## config.mk

```make
export PLATFORM = asap7
export DESIGN_NAME = mac_stop_mem_stream_flat
export DESIGN_NICKNAME = d
export VERILOG_FILES = /design/src/rtl/mac_stop_mem_stream_if.sv /design/src/rtl/mac_stop_mem_stream.sv /design/src/flat_wrapper.sv
export SDC_FILE = /design/constraint.sdc
export NUM_CORES = 2
export LEC_CHECK = 0
export ABC_AREA = 1
export BUFFER_PORTS_ARGS = -buffer_cell BUFx2_ASAP7_75t_R
export CORE_MARGIN = 1
export CORE_UTILIZATION = 35
export CORNER = BC
export DETAILED_ROUTE_END_ITERATION = 12
export PLACE_DENSITY = 0.59
export SYNTH_ARGS = -nofsm -noshare
export SYNTH_HDL_FRONTEND = slang
export SYNTH_SLANG_ARGS = --single-unit
```

## constraint.sdc

```tcl
# times in ps, capacitances in fF
create_clock -name clk -period 885 [get_ports clk]
set_input_delay 44.25 -clock clk [delete_from_list [all_inputs] [get_ports clk]]
set_output_delay 44.25 -clock clk [all_outputs]
set_load 1 [all_outputs]
```

## src/rtl/mac_stop_mem_stream_if.sv

```systemverilog
// mac_stop_mem_stream_if
// Groups the data-path ports of mac_stop_mem_stream so that they travel as
// one bundle.
//   A port : a_we, a_re, a_row, a_col, a_wdata -> a_rdata, a_rvalid
//   B port : b_we, b_re, b_row, b_col, b_wdata -> b_rdata, b_rvalid
//   C port : c_we, c_re, c_acc, c_row, c_col, c_wdata -> c_rdata, c_rvalid
//   Loader : ld_start, ld_sel, ld_valid, ld_data -> ld_ready, ld_done
//   Clear  : clr_start -> clr_busy
//   Status : err (sticky conflict flag)
// The slave modport is used by the memory block. The master modport is used
// by whoever drives it.
interface mac_stop_mem_stream_if #(
  parameter int M = 4,
  parameter int K = 4,
  parameter int N = 4,
  parameter int DATA_WIDTH_INIT_MATRIX = 32,
  parameter int DATA_WIDTH_RESULT_MATRIX = 2 * DATA_WIDTH_INIT_MATRIX + $clog2(K)
);
  localparam int MW = (M > 1) ? $clog2(M) : 1;
  localparam int KW = (K > 1) ? $clog2(K) : 1;
  localparam int NW = (N > 1) ? $clog2(N) : 1;
  localparam int W  = DATA_WIDTH_INIT_MATRIX;
  localparam int R  = DATA_WIDTH_RESULT_MATRIX;

  logic          a_we, a_re;
  logic [MW-1:0] a_row;
  logic [KW-1:0] a_col;
  logic [W-1:0]  a_wdata, a_rdata;
  logic          a_rvalid;

  logic          b_we, b_re;
  logic [KW-1:0] b_row;
  logic [NW-1:0] b_col;
  logic [W-1:0]  b_wdata, b_rdata;
  logic          b_rvalid;

  logic          c_we, c_re, c_acc;
  logic [MW-1:0] c_row;
  logic [NW-1:0] c_col;
  logic [R-1:0]  c_wdata, c_rdata;
  logic          c_rvalid;

  logic          ld_start, ld_sel, ld_valid;
  logic [W-1:0]  ld_data;
  logic          ld_ready, ld_done;

  logic          clr_start, clr_busy;
  logic          err;

  modport slave (
    input  a_we, a_re, a_row, a_col, a_wdata,
    output a_rdata, a_rvalid,
    input  b_we, b_re, b_row, b_col, b_wdata,
    output b_rdata, b_rvalid,
    input  c_we, c_re, c_acc, c_row, c_col, c_wdata,
    output c_rdata, c_rvalid,
    input  ld_start, ld_sel, ld_valid, ld_data,
    output ld_ready, ld_done,
    input  clr_start,
    output clr_busy,
    output err
  );

  modport master (
    output a_we, a_re, a_row, a_col, a_wdata,
    input  a_rdata, a_rvalid,
    output b_we, b_re, b_row, b_col, b_wdata,
    input  b_rdata, b_rvalid,
    output c_we, c_re, c_acc, c_row, c_col, c_wdata,
    input  c_rdata, c_rvalid,
    output ld_start, ld_sel, ld_valid, ld_data,
    input  ld_ready, ld_done,
    output clr_start,
    input  clr_busy,
    input  err
  );
endinterface

```

## src/rtl/mac_stop_mem_stream.sv

```systemverilog
// mac_stop_mem_stream
// This block holds the operand matrices A (MxK) and B (KxN) and the result
// matrix C (MxN). Each matrix has a random-access port with a registered
// read. A stream loader fills A or B in row-major order. A clear engine
// zeroes C. When an engine and a random write collide, the engine write is
// kept and the sticky err flag is set.
// Ports:
//   clk   : the only clock. All logic uses its rising edge.
//   reset : synchronous, active-high. It zeroes all storage and all outputs.
//   bus   : mac_stop_mem_stream_if.slave. It carries the A/B/C ports, the
//           loader, the clear engine and err.
// Optional feature: define MAC_STOP_MEM_FWD_EN to enable write-to-read
// forwarding. With it, a read of the element written in the same cycle
// returns the new value. Without it, the read returns the old value.
module mac_stop_mem_stream #(
  parameter int M = 4,
  parameter int K = 4,
  parameter int N = 4,
  parameter int DATA_WIDTH_INIT_MATRIX = 32,
  parameter int DATA_WIDTH_RESULT_MATRIX = 2 * DATA_WIDTH_INIT_MATRIX + $clog2(K)
) (
  input logic clk,
  input logic reset,
  mac_stop_mem_stream_if.slave bus
);
  localparam int MW = (M > 1) ? $clog2(M) : 1;
  localparam int KW = (K > 1) ? $clog2(K) : 1;
  localparam int NW = (N > 1) ? $clog2(N) : 1;
  localparam int RW = (MW > KW) ? MW : KW;
  localparam int CW = (KW > NW) ? KW : NW;
  localparam int W  = DATA_WIDTH_INIT_MATRIX;
  localparam int R  = DATA_WIDTH_RESULT_MATRIX;

`ifdef MAC_STOP_MEM_FWD_EN
  localparam bit FWD_EN = 1'b1;
`else
  localparam bit FWD_EN = 1'b0;
`endif

  typedef enum logic {L_IDLE, L_RUN} ld_state_t;
  typedef enum logic {C_IDLE, C_RUN} clr_state_t;

  logic [W-1:0] a_mem [M][K];
  logic [W-1:0] b_mem [K][N];
  logic [R-1:0] c_mem [M][N];

  ld_state_t     ld_state;
  logic          ld_sel_q;
  logic [RW-1:0] ld_row, ld_row_max;
  logic [CW-1:0] ld_col, ld_col_max;
  logic          ld_run, ld_beat, ld_last;

  clr_state_t    clr_state;
  logic [MW-1:0] clr_row;
  logic [NW-1:0] clr_col;
  logic          clr_run, clr_last;

  assign ld_run     = (ld_state == L_RUN);
  assign ld_beat    = ld_run && bus.ld_valid;
  // The geometry of the load depends on the matrix that was latched at start.
  assign ld_row_max = ld_sel_q ? RW'(K - 1) : RW'(M - 1);
  assign ld_col_max = ld_sel_q ? CW'(N - 1) : CW'(K - 1);
  assign ld_last    = (ld_row == ld_row_max) && (ld_col == ld_col_max);
  assign clr_run    = (clr_state == C_RUN);
  assign clr_last   = (clr_row == MW'(M - 1)) && (clr_col == NW'(N - 1));

  // A random write is locked out for the whole load of its matrix. This
  // holds even in cycles with no beat.
  logic a_locked, b_locked;
  assign a_locked = ld_run && !ld_sel_q;
  assign b_locked = ld_run && ld_sel_q;

  // Each matrix has one effective write port per cycle. An engine write,
  // when present, takes priority over a random write. A random write that
  // conflicts is dropped. Forwarding uses these same signals, so a read sees
  // exactly what is stored.
  logic          a_wen, b_wen, c_wen;
  logic [MW-1:0] a_wr, c_wr;
  logic [KW-1:0] a_wc, b_wr;
  logic [NW-1:0] b_wc, c_wc;
  logic [W-1:0]  a_wd, b_wd;
  logic [R-1:0]  c_wd;

  always_comb begin
    a_wen = 1'b0;
    a_wr  = bus.a_row;
    a_wc  = bus.a_col;
    a_wd  = bus.a_wdata;
    if (ld_beat && !ld_sel_q) begin
      a_wen = 1'b1;
      a_wr  = ld_row[MW-1:0];
      a_wc  = ld_col[KW-1:0];
      a_wd  = bus.ld_data;
    end else if (bus.a_we && !a_locked) begin
      a_wen = 1'b1;
    end
  end

  always_comb begin
    b_wen = 1'b0;
    b_wr  = bus.b_row;
    b_wc  = bus.b_col;
    b_wd  = bus.b_wdata;
    if (ld_beat && ld_sel_q) begin
      b_wen = 1'b1;
      b_wr  = ld_row[KW-1:0];
      b_wc  = ld_col[NW-1:0];
      b_wd  = bus.ld_data;
    end else if (bus.b_we && !b_locked) begin
      b_wen = 1'b1;
    end
  end

  // An accumulate adds to the stored element and wraps modulo 2^R.
  always_comb begin
    c_wen = 1'b0;
    c_wr  = bus.c_row;
    c_wc  = bus.c_col;
    c_wd  = bus.c_acc ? (c_mem[bus.c_row][bus.c_col] + bus.c_wdata) : bus.c_wdata;
    if (clr_run) begin
      c_wen = 1'b1;
      c_wr  = clr_row;
      c_wc  = clr_col;
      c_wd  = '0;
    end else if (bus.c_we) begin
      c_wen = 1'b1;
    end
  end

  logic a_fwd, b_fwd, c_fwd;
  assign a_fwd = FWD_EN && a_wen && (a_wr == bus.a_row) && (a_wc == bus.a_col);
  assign b_fwd = FWD_EN && b_wen && (b_wr == bus.b_row) && (b_wc == bus.b_col);
  assign c_fwd = FWD_EN && c_wen && (c_wr == bus.c_row) && (c_wc == bus.c_col);

  // Storage arrays. Reset clears every element.
  always_ff @(posedge clk) begin
    if (reset) begin
      for (int r = 0; r < M; r++)
        for (int c = 0; c < K; c++)
          a_mem[r][c] <= '0;
      for (int r = 0; r < K; r++)
        for (int c = 0; c < N; c++)
          b_mem[r][c] <= '0;
      for (int r = 0; r < M; r++)
        for (int c = 0; c < N; c++)
          c_mem[r][c] <= '0;
    end else begin
      if (a_wen) a_mem[a_wr][a_wc] <= a_wd;
      if (b_wen) b_mem[b_wr][b_wc] <= b_wd;
      if (c_wen) c_mem[c_wr][c_wc] <= c_wd;
    end
  end

  // Registered read ports. rdata keeps its last value when no read is issued.
  always_ff @(posedge clk) begin
    if (reset) begin
      bus.a_rdata  <= '0;
      bus.b_rdata  <= '0;
      bus.c_rdata  <= '0;
      bus.a_rvalid <= 1'b0;
      bus.b_rvalid <= 1'b0;
      bus.c_rvalid <= 1'b0;
    end else begin
      bus.a_rvalid <= bus.a_re;
      bus.b_rvalid <= bus.b_re;
      bus.c_rvalid <= bus.c_re;
      if (bus.a_re) bus.a_rdata <= a_fwd ? a_wd : a_mem[bus.a_row][bus.a_col];
      if (bus.b_re) bus.b_rdata <= b_fwd ? b_wd : b_mem[bus.b_row][bus.b_col];
      if (bus.c_re) bus.c_rdata <= c_fwd ? c_wd : c_mem[bus.c_row][bus.c_col];
    end
  end

  // Stream loader. The counters walk the selected matrix in row-major order.
  // The last beat pulses ld_done and returns the loader to idle.
  always_ff @(posedge clk) begin
    if (reset) begin
      ld_state     <= L_IDLE;
      ld_sel_q     <= 1'b0;
      ld_row       <= '0;
      ld_col       <= '0;
      bus.ld_ready <= 1'b0;
      bus.ld_done  <= 1'b0;
    end else begin
      bus.ld_done <= 1'b0;
      case (ld_state)
        L_IDLE: begin
          if (bus.ld_start) begin
            ld_state     <= L_RUN;
            ld_sel_q     <= bus.ld_sel;
            ld_row       <= '0;
            ld_col       <= '0;
            bus.ld_ready <= 1'b1;
          end
        end
        L_RUN: begin
          if (ld_beat) begin
            if (ld_last) begin
              ld_state     <= L_IDLE;
              ld_row       <= '0;
              ld_col       <= '0;
              bus.ld_ready <= 1'b0;
              bus.ld_done  <= 1'b1;
            end else if (ld_col == ld_col_max) begin
              ld_col <= '0;
              ld_row <= ld_row + RW'(1);
            end else begin
              ld_col <= ld_col + CW'(1);
            end
          end
        end
        default: ld_state <= L_IDLE;
      endcase
    end
  end

  // Clear engine. It writes one zero per cycle across C, and clr_busy marks
  // every cycle that performs a write.
  always_ff @(posedge clk) begin
    if (reset) begin
      clr_state    <= C_IDLE;
      clr_row      <= '0;
      clr_col      <= '0;
      bus.clr_busy <= 1'b0;
    end else begin
      case (clr_state)
        C_IDLE: begin
          if (bus.clr_start) begin
            clr_state    <= C_RUN;
            clr_row      <= '0;
            clr_col      <= '0;
            bus.clr_busy <= 1'b1;
          end
        end
        C_RUN: begin
          if (clr_last) begin
            clr_state    <= C_IDLE;
            clr_row      <= '0;
            clr_col      <= '0;
            bus.clr_busy <= 1'b0;
          end else if (clr_col == NW'(N - 1)) begin
            clr_col <= '0;
            clr_row <= clr_row + MW'(1);
          end else begin
            clr_col <= clr_col + NW'(1);
          end
        end
        default: clr_state <= C_IDLE;
      endcase
    end
  end

  // err is sticky. Any dropped write or ignored start sets it, and only
  // reset clears it.
  always_ff @(posedge clk) begin
    if (reset) begin
      bus.err <= 1'b0;
    end else if ((bus.a_we && a_locked) || (bus.b_we && b_locked) ||
                 (bus.c_we && clr_run) || (bus.ld_start && ld_run) ||
                 (bus.clr_start && clr_run)) begin
      bus.err <= 1'b1;
    end
  end
endmodule

```

## src/flat_wrapper.sv

```systemverilog
// flat-port wrapper written by rule: the top's interface ports become plain ports
module mac_stop_mem_stream_flat 
#(
  parameter int M = 4,
  parameter int K = 4,
  parameter int N = 4,
  parameter int DATA_WIDTH_INIT_MATRIX = 32,
  parameter int DATA_WIDTH_RESULT_MATRIX = 2 * DATA_WIDTH_INIT_MATRIX + $clog2(K)
)
  (clk, reset, bus_a_we, bus_a_re, bus_a_row, bus_a_col, bus_a_wdata, bus_a_rdata, bus_a_rvalid, bus_b_we, bus_b_re, bus_b_row, bus_b_col, bus_b_wdata, bus_b_rdata, bus_b_rvalid, bus_c_we, bus_c_re, bus_c_acc, bus_c_row, bus_c_col, bus_c_wdata, bus_c_rdata, bus_c_rvalid, bus_ld_start, bus_ld_sel, bus_ld_valid, bus_ld_data, bus_ld_ready, bus_ld_done, bus_clr_start, bus_clr_busy, bus_err);
  mac_stop_mem_stream_if #(.M(M), .K(K), .N(N), .DATA_WIDTH_INIT_MATRIX(DATA_WIDTH_INIT_MATRIX), .DATA_WIDTH_RESULT_MATRIX(DATA_WIDTH_RESULT_MATRIX)) bus_i ();
  input logic clk;
  input logic reset;
  input wire logic [$bits(bus_i.a_we)-1:0] bus_a_we;
  input wire logic [$bits(bus_i.a_re)-1:0] bus_a_re;
  input wire logic [$bits(bus_i.a_row)-1:0] bus_a_row;
  input wire logic [$bits(bus_i.a_col)-1:0] bus_a_col;
  input wire logic [$bits(bus_i.a_wdata)-1:0] bus_a_wdata;
  output wire logic [$bits(bus_i.a_rdata)-1:0] bus_a_rdata;
  output wire logic [$bits(bus_i.a_rvalid)-1:0] bus_a_rvalid;
  input wire logic [$bits(bus_i.b_we)-1:0] bus_b_we;
  input wire logic [$bits(bus_i.b_re)-1:0] bus_b_re;
  input wire logic [$bits(bus_i.b_row)-1:0] bus_b_row;
  input wire logic [$bits(bus_i.b_col)-1:0] bus_b_col;
  input wire logic [$bits(bus_i.b_wdata)-1:0] bus_b_wdata;
  output wire logic [$bits(bus_i.b_rdata)-1:0] bus_b_rdata;
  output wire logic [$bits(bus_i.b_rvalid)-1:0] bus_b_rvalid;
  input wire logic [$bits(bus_i.c_we)-1:0] bus_c_we;
  input wire logic [$bits(bus_i.c_re)-1:0] bus_c_re;
  input wire logic [$bits(bus_i.c_acc)-1:0] bus_c_acc;
  input wire logic [$bits(bus_i.c_row)-1:0] bus_c_row;
  input wire logic [$bits(bus_i.c_col)-1:0] bus_c_col;
  input wire logic [$bits(bus_i.c_wdata)-1:0] bus_c_wdata;
  output wire logic [$bits(bus_i.c_rdata)-1:0] bus_c_rdata;
  output wire logic [$bits(bus_i.c_rvalid)-1:0] bus_c_rvalid;
  input wire logic [$bits(bus_i.ld_start)-1:0] bus_ld_start;
  input wire logic [$bits(bus_i.ld_sel)-1:0] bus_ld_sel;
  input wire logic [$bits(bus_i.ld_valid)-1:0] bus_ld_valid;
  input wire logic [$bits(bus_i.ld_data)-1:0] bus_ld_data;
  output wire logic [$bits(bus_i.ld_ready)-1:0] bus_ld_ready;
  output wire logic [$bits(bus_i.ld_done)-1:0] bus_ld_done;
  input wire logic [$bits(bus_i.clr_start)-1:0] bus_clr_start;
  output wire logic [$bits(bus_i.clr_busy)-1:0] bus_clr_busy;
  output wire logic [$bits(bus_i.err)-1:0] bus_err;
  assign bus_i.a_we = bus_a_we;
  assign bus_i.a_re = bus_a_re;
  assign bus_i.a_row = bus_a_row;
  assign bus_i.a_col = bus_a_col;
  assign bus_i.a_wdata = bus_a_wdata;
  assign bus_a_rdata = bus_i.a_rdata;
  assign bus_a_rvalid = bus_i.a_rvalid;
  assign bus_i.b_we = bus_b_we;
  assign bus_i.b_re = bus_b_re;
  assign bus_i.b_row = bus_b_row;
  assign bus_i.b_col = bus_b_col;
  assign bus_i.b_wdata = bus_b_wdata;
  assign bus_b_rdata = bus_i.b_rdata;
  assign bus_b_rvalid = bus_i.b_rvalid;
  assign bus_i.c_we = bus_c_we;
  assign bus_i.c_re = bus_c_re;
  assign bus_i.c_acc = bus_c_acc;
  assign bus_i.c_row = bus_c_row;
  assign bus_i.c_col = bus_c_col;
  assign bus_i.c_wdata = bus_c_wdata;
  assign bus_c_rdata = bus_i.c_rdata;
  assign bus_c_rvalid = bus_i.c_rvalid;
  assign bus_i.ld_start = bus_ld_start;
  assign bus_i.ld_sel = bus_ld_sel;
  assign bus_i.ld_valid = bus_ld_valid;
  assign bus_i.ld_data = bus_ld_data;
  assign bus_ld_ready = bus_i.ld_ready;
  assign bus_ld_done = bus_i.ld_done;
  assign bus_i.clr_start = bus_clr_start;
  assign bus_clr_busy = bus_i.clr_busy;
  assign bus_err = bus_i.err;
  mac_stop_mem_stream #(.M(M), .K(K), .N(N), .DATA_WIDTH_INIT_MATRIX(DATA_WIDTH_INIT_MATRIX), .DATA_WIDTH_RESULT_MATRIX(DATA_WIDTH_RESULT_MATRIX)) u_core (.clk(clk), .reset(reset), .bus(bus_i));
endmodule
```

==> results.sh <==
export IMPL_synthFlopType="DFFHQNx1"
export IMPL_fin_nets=13121
export IMPL_rr_endpoint="u_core.c_mem[2][168]$_SDFFCE_PN0P_"
export IMPL_placementRows=251
export IMPL_avgSynthCellArea_um2=0.124
export IMPL_hpwl_um=29200
export IMPL_grt_pass1_wl_um=70200
export IMPL_finalCritPeriodShare_pct=71.2
export IMPL_drtPass1Iterations=5
export IMPL_placed_area_um2=1600
export IMPL_port_buffers=323
export IMPL_crit_arrival_ps=718
export IMPL_design_die_area_um2=4900
export IMPL_core_area_um2=4610
export IMPL_fin_worst_skew_ps=18.6
export IMPL_crit_slowest_cell="INVx1"
export IMPL_powerDensity_nw_per_um2=5440
export IMPL_yosys_warnings=1
export IMPL_netlist_area_um2=1620
export IMPL_critPathCapture="u_core.c_mem[2][168]$_SDFFCE_PN0P_"
export IMPL_routed_wl_um=50700
export IMPL_m3_usage_pct=24.3
export IMPL_clk_pin_slew_worst_paths_ps=23
export IMPL_die_x_um=70.0
export IMPL_final_setup_tns_ps=0
export IMPL_clock_root_buffer="BUFx16f"
export IMPL_syn2layout_area_growth_pct=5.10
export IMPL_use_m4_pct=3.45
export IMPL_gr_total_overflow=0
export IMPL_fp_dieH_um=70.0
export IMPL_numClockSinks=2228
export IMPL_via_per_inst=9.04
export IMPL_instances_no_fill=13779
export IMPL_cts_tree="built"
export IMPL_syn_inst=13018
export IMPL_fin_area_um2=1700
export IMPL_globalplace_congestion=0.601
export IMPL_numCtsBuffers=116
export IMPL_worstHoldPathType="primary input to flip-flop"
export IMPL_slowest_delay_ps=103
export IMPL_dp_cells=13079
export IMPL_synth_comb_area_leader="compound AO/OA/AOI/OAI gates"
export IMPL_rr_worst_depth=10
export IMPL_cts_setup_buffers=0
export IMPL_final_common_cell="DFFHQNx1"
export IMPL_initial_core_util_pct=35.2
export IMPL_async_flop_share_pct=0
export IMPL_drive_above_1_share_pct=21.0
export IMPL_diodes=0
export IMPL_vias=124621
export IMPL_use_m2_pct=28.1
export IMPL_synthXorXnorAreaFrac_pct=1.22
export IMPL_drt_iter0_markers=2841
export IMPL_fmax_mhz=1590
export IMPL_grt_usage_pct=11.8
export IMPL_drc=0
export IMPL_yosys_register_bits=2228
export IMPL_crit_type="flip-flop to flip-flop"
export IMPL_r2r_slack_ps=255
export IMPL_grt_busiest_layer="M2"
export IMPL_setup_violations_final=0
export IMPL_grt_max_degree=133
export IMPL_leakagePower_nw=1040
export IMPL_syn_nets=13206
export IMPL_grt_pass1_vias=102853
export IMPL_synth_compound_area_share_pct=35.6
export IMPL_status="finished clean"
export IMPL_postRouteAntennaNets=0
export IMPL_crit_chain="BUFx6f -> NAND2x1 -> OA21x2 -> INVx1 -> AND2x2 -> AND2x2 -> NOR2x2 -> INVx1 -> OR2x2 -> OAI21x1"
export IMPL_clock_latency_ps=113
export IMPL_crit_required_ps=973
export IMPL_cp_end_kind="flip-flop"
export IMPL_ys_types=41
export IMPL_tightest_slew_ps=319
export IMPL_final_cell_mix="2227 x DFFHQNx1, 1977 x INVx1, 1400 x AO21x1"
export IMPL_timing_final_max_slew_violations=0
export IMPL_hold_violations=0
export IMPL_startpoint_type="flip-flop"
export IMPL_slew_headroom_pct=0.190
export IMPL_ios=324
export IMPL_synthAdderAreaFrac_pct=0.0369
export IMPL_ys_seq_area_share_pct=40.1
export IMPL_htree_num_levels=3
export IMPL_ir_drop_mv=2.96
export IMPL_worstReg2RegStart="u_core.clr_run$_SDFF_PP0_"
export IMPL_setup_worst_path_start="u_core.clr_run$_SDFF_PP0_"
export IMPL_rsz0062_at_grt="false"
export IMPL_cts_buffer_depth=4
export IMPL_min_period_ps=630
export IMPL_synthSimpleGateAreaFrac_pct=11.8
export IMPL_max_cap_violations=0
export IMPL_utilization_pct=37.0
export IMPL_wl_per_cell_um=3.68
export IMPL_path_max_fanout=64
## Yosys cell counts (129+ instances only)
library cell / count / area share [%]
BUFx3: 129 / 0.70
NAND2x1: 870 / 4.7
OA21x2: 628 / 4.0
BUFx2: 1001 / 4.5
INVx1: 2000 / 5.4
OR2x2: 505 / 2.7
DFFHQNx1: 2228 / 40
AOI21x1: 609 / 4.4
NOR2x1: 452 / 2.4
OAI21x1: 1021 / 7.4
AO21x1: 1400 / 7.6
AND2x2: 173 / 0.93
AO32x1: 1359 / 9.8
## worst min path at each step
stage	startpoint	to	slack [ps]	cells after the start
final	bus_c_wdata[9]	u_core.c_mem[2][207]$_SDFFCE_PN0P_	26	5
after floorplan	u_core.c_mem[2][160]$_SDFFCE_PN0P_	u_core.c_mem[2][160]$_SDFFCE_PN0P_	34	1
after global routing	bus_c_wdata[9]	u_core.c_mem[0][141]$_SDFFCE_PN0P_	13	5
after CTS	bus_a_wdata[12]	u_core.a_mem[0][76]$_SDFFCE_PN0P_	0.01	4
after detailed placement	u_core.c_mem[2][29]$_SDFFCE_PN0P_	u_core.c_mem[2][29]$_SDFFCE_PN0P_	35	1
after global placement	u_core.c_mem[2][164]$_SDFFCE_PN0P_	u_core.c_mem[2][164]$_SDFFCE_PN0P_	35	1
## sequential cells by signal (all words and copies together), names as in the netlist, 2 cells and up
name and count:
u_core.a_mem 512, u_core.clr_row 2, u_core.ld_row 2, u_core.bus.b_rdata 32, u_core.bus.c_rdata 66, u_core.bus.a_rdata 32, u_core.clr_col 2, u_core.ld_col 2
u_core.b_mem 512, u_core.c_mem 1056
## critical path: cells and delay by family (launching register included)
family          cells  cell delay [ps]
simple gates        5              270
flops               1               51
buf+inv             3              136
compound gates      2               31
## layout make-up
cell class	instances	area, µm²
fill	21627	2900
multi-input combinational	7574	789
inverter	2009	88.6
tap	755	22.0
clock buffer	179	64.1
clock inverter	30	3.83
timing repair buffer	1004	85.8
sequential	2228	650
## repair_timing
item	CTS	global route
hold buffers	488	0
gates resized for setup	0	0
endpoints found under the hold margin	1977	0
## routing by layer
| layer | vias up | wire (µm) |
|---|---|---|
| M6 | 0 | 11 |
| M2 | 70902 | 18500 |
| M1 | 44195 | - |
| M7 | - | 0 |
| M5 | 6 | 1200 |
| M3 | 8848 | 24400 |
| M4 | 670 | 6520 |
## where the power goes
group / total [mW] / switching [mW] / internal [mW]
Sequential: 3.97 / 0.0418 / 3.92
Clock: 3.64 / 1.45 / 2.19
Combinational: 1.65 / 1.07 / 0.587
## kinds of logic (layout without fill, tap and decap cells)
| kind of cell | Yosys count | in the layout |
|---|---|---|
| adder cells (fa/ha/maj) | 4 | 4 |
| flip-flops | 2228 | 2228 |
| AND/OR/NAND/NOR | 2137 | 2137 |
| AO/OA/AOI/OAI | 5310 | 5310 |
| buffers and inverters | 3216 | 3222 |
| XOR/XNOR | 123 | 123 |
## per-stage QoR
| step | hold slack (ps) | power [mW] | setup slack [ps] |
|---|---|---|---|
| finish | 25.7 | 9.26 | 255 |
| global route | 13.3 | 9.41 | 255 |
| CTS | 0.0112 | 9.24 | 307 |
| detailed placement | 35.0 | 5.66 | 255 |
| global placement | 35.2 | 5.64 | 215 |
| floorplan | 34.1 | 5.40 | 450 |
Power figures use the tool's default switching activity.
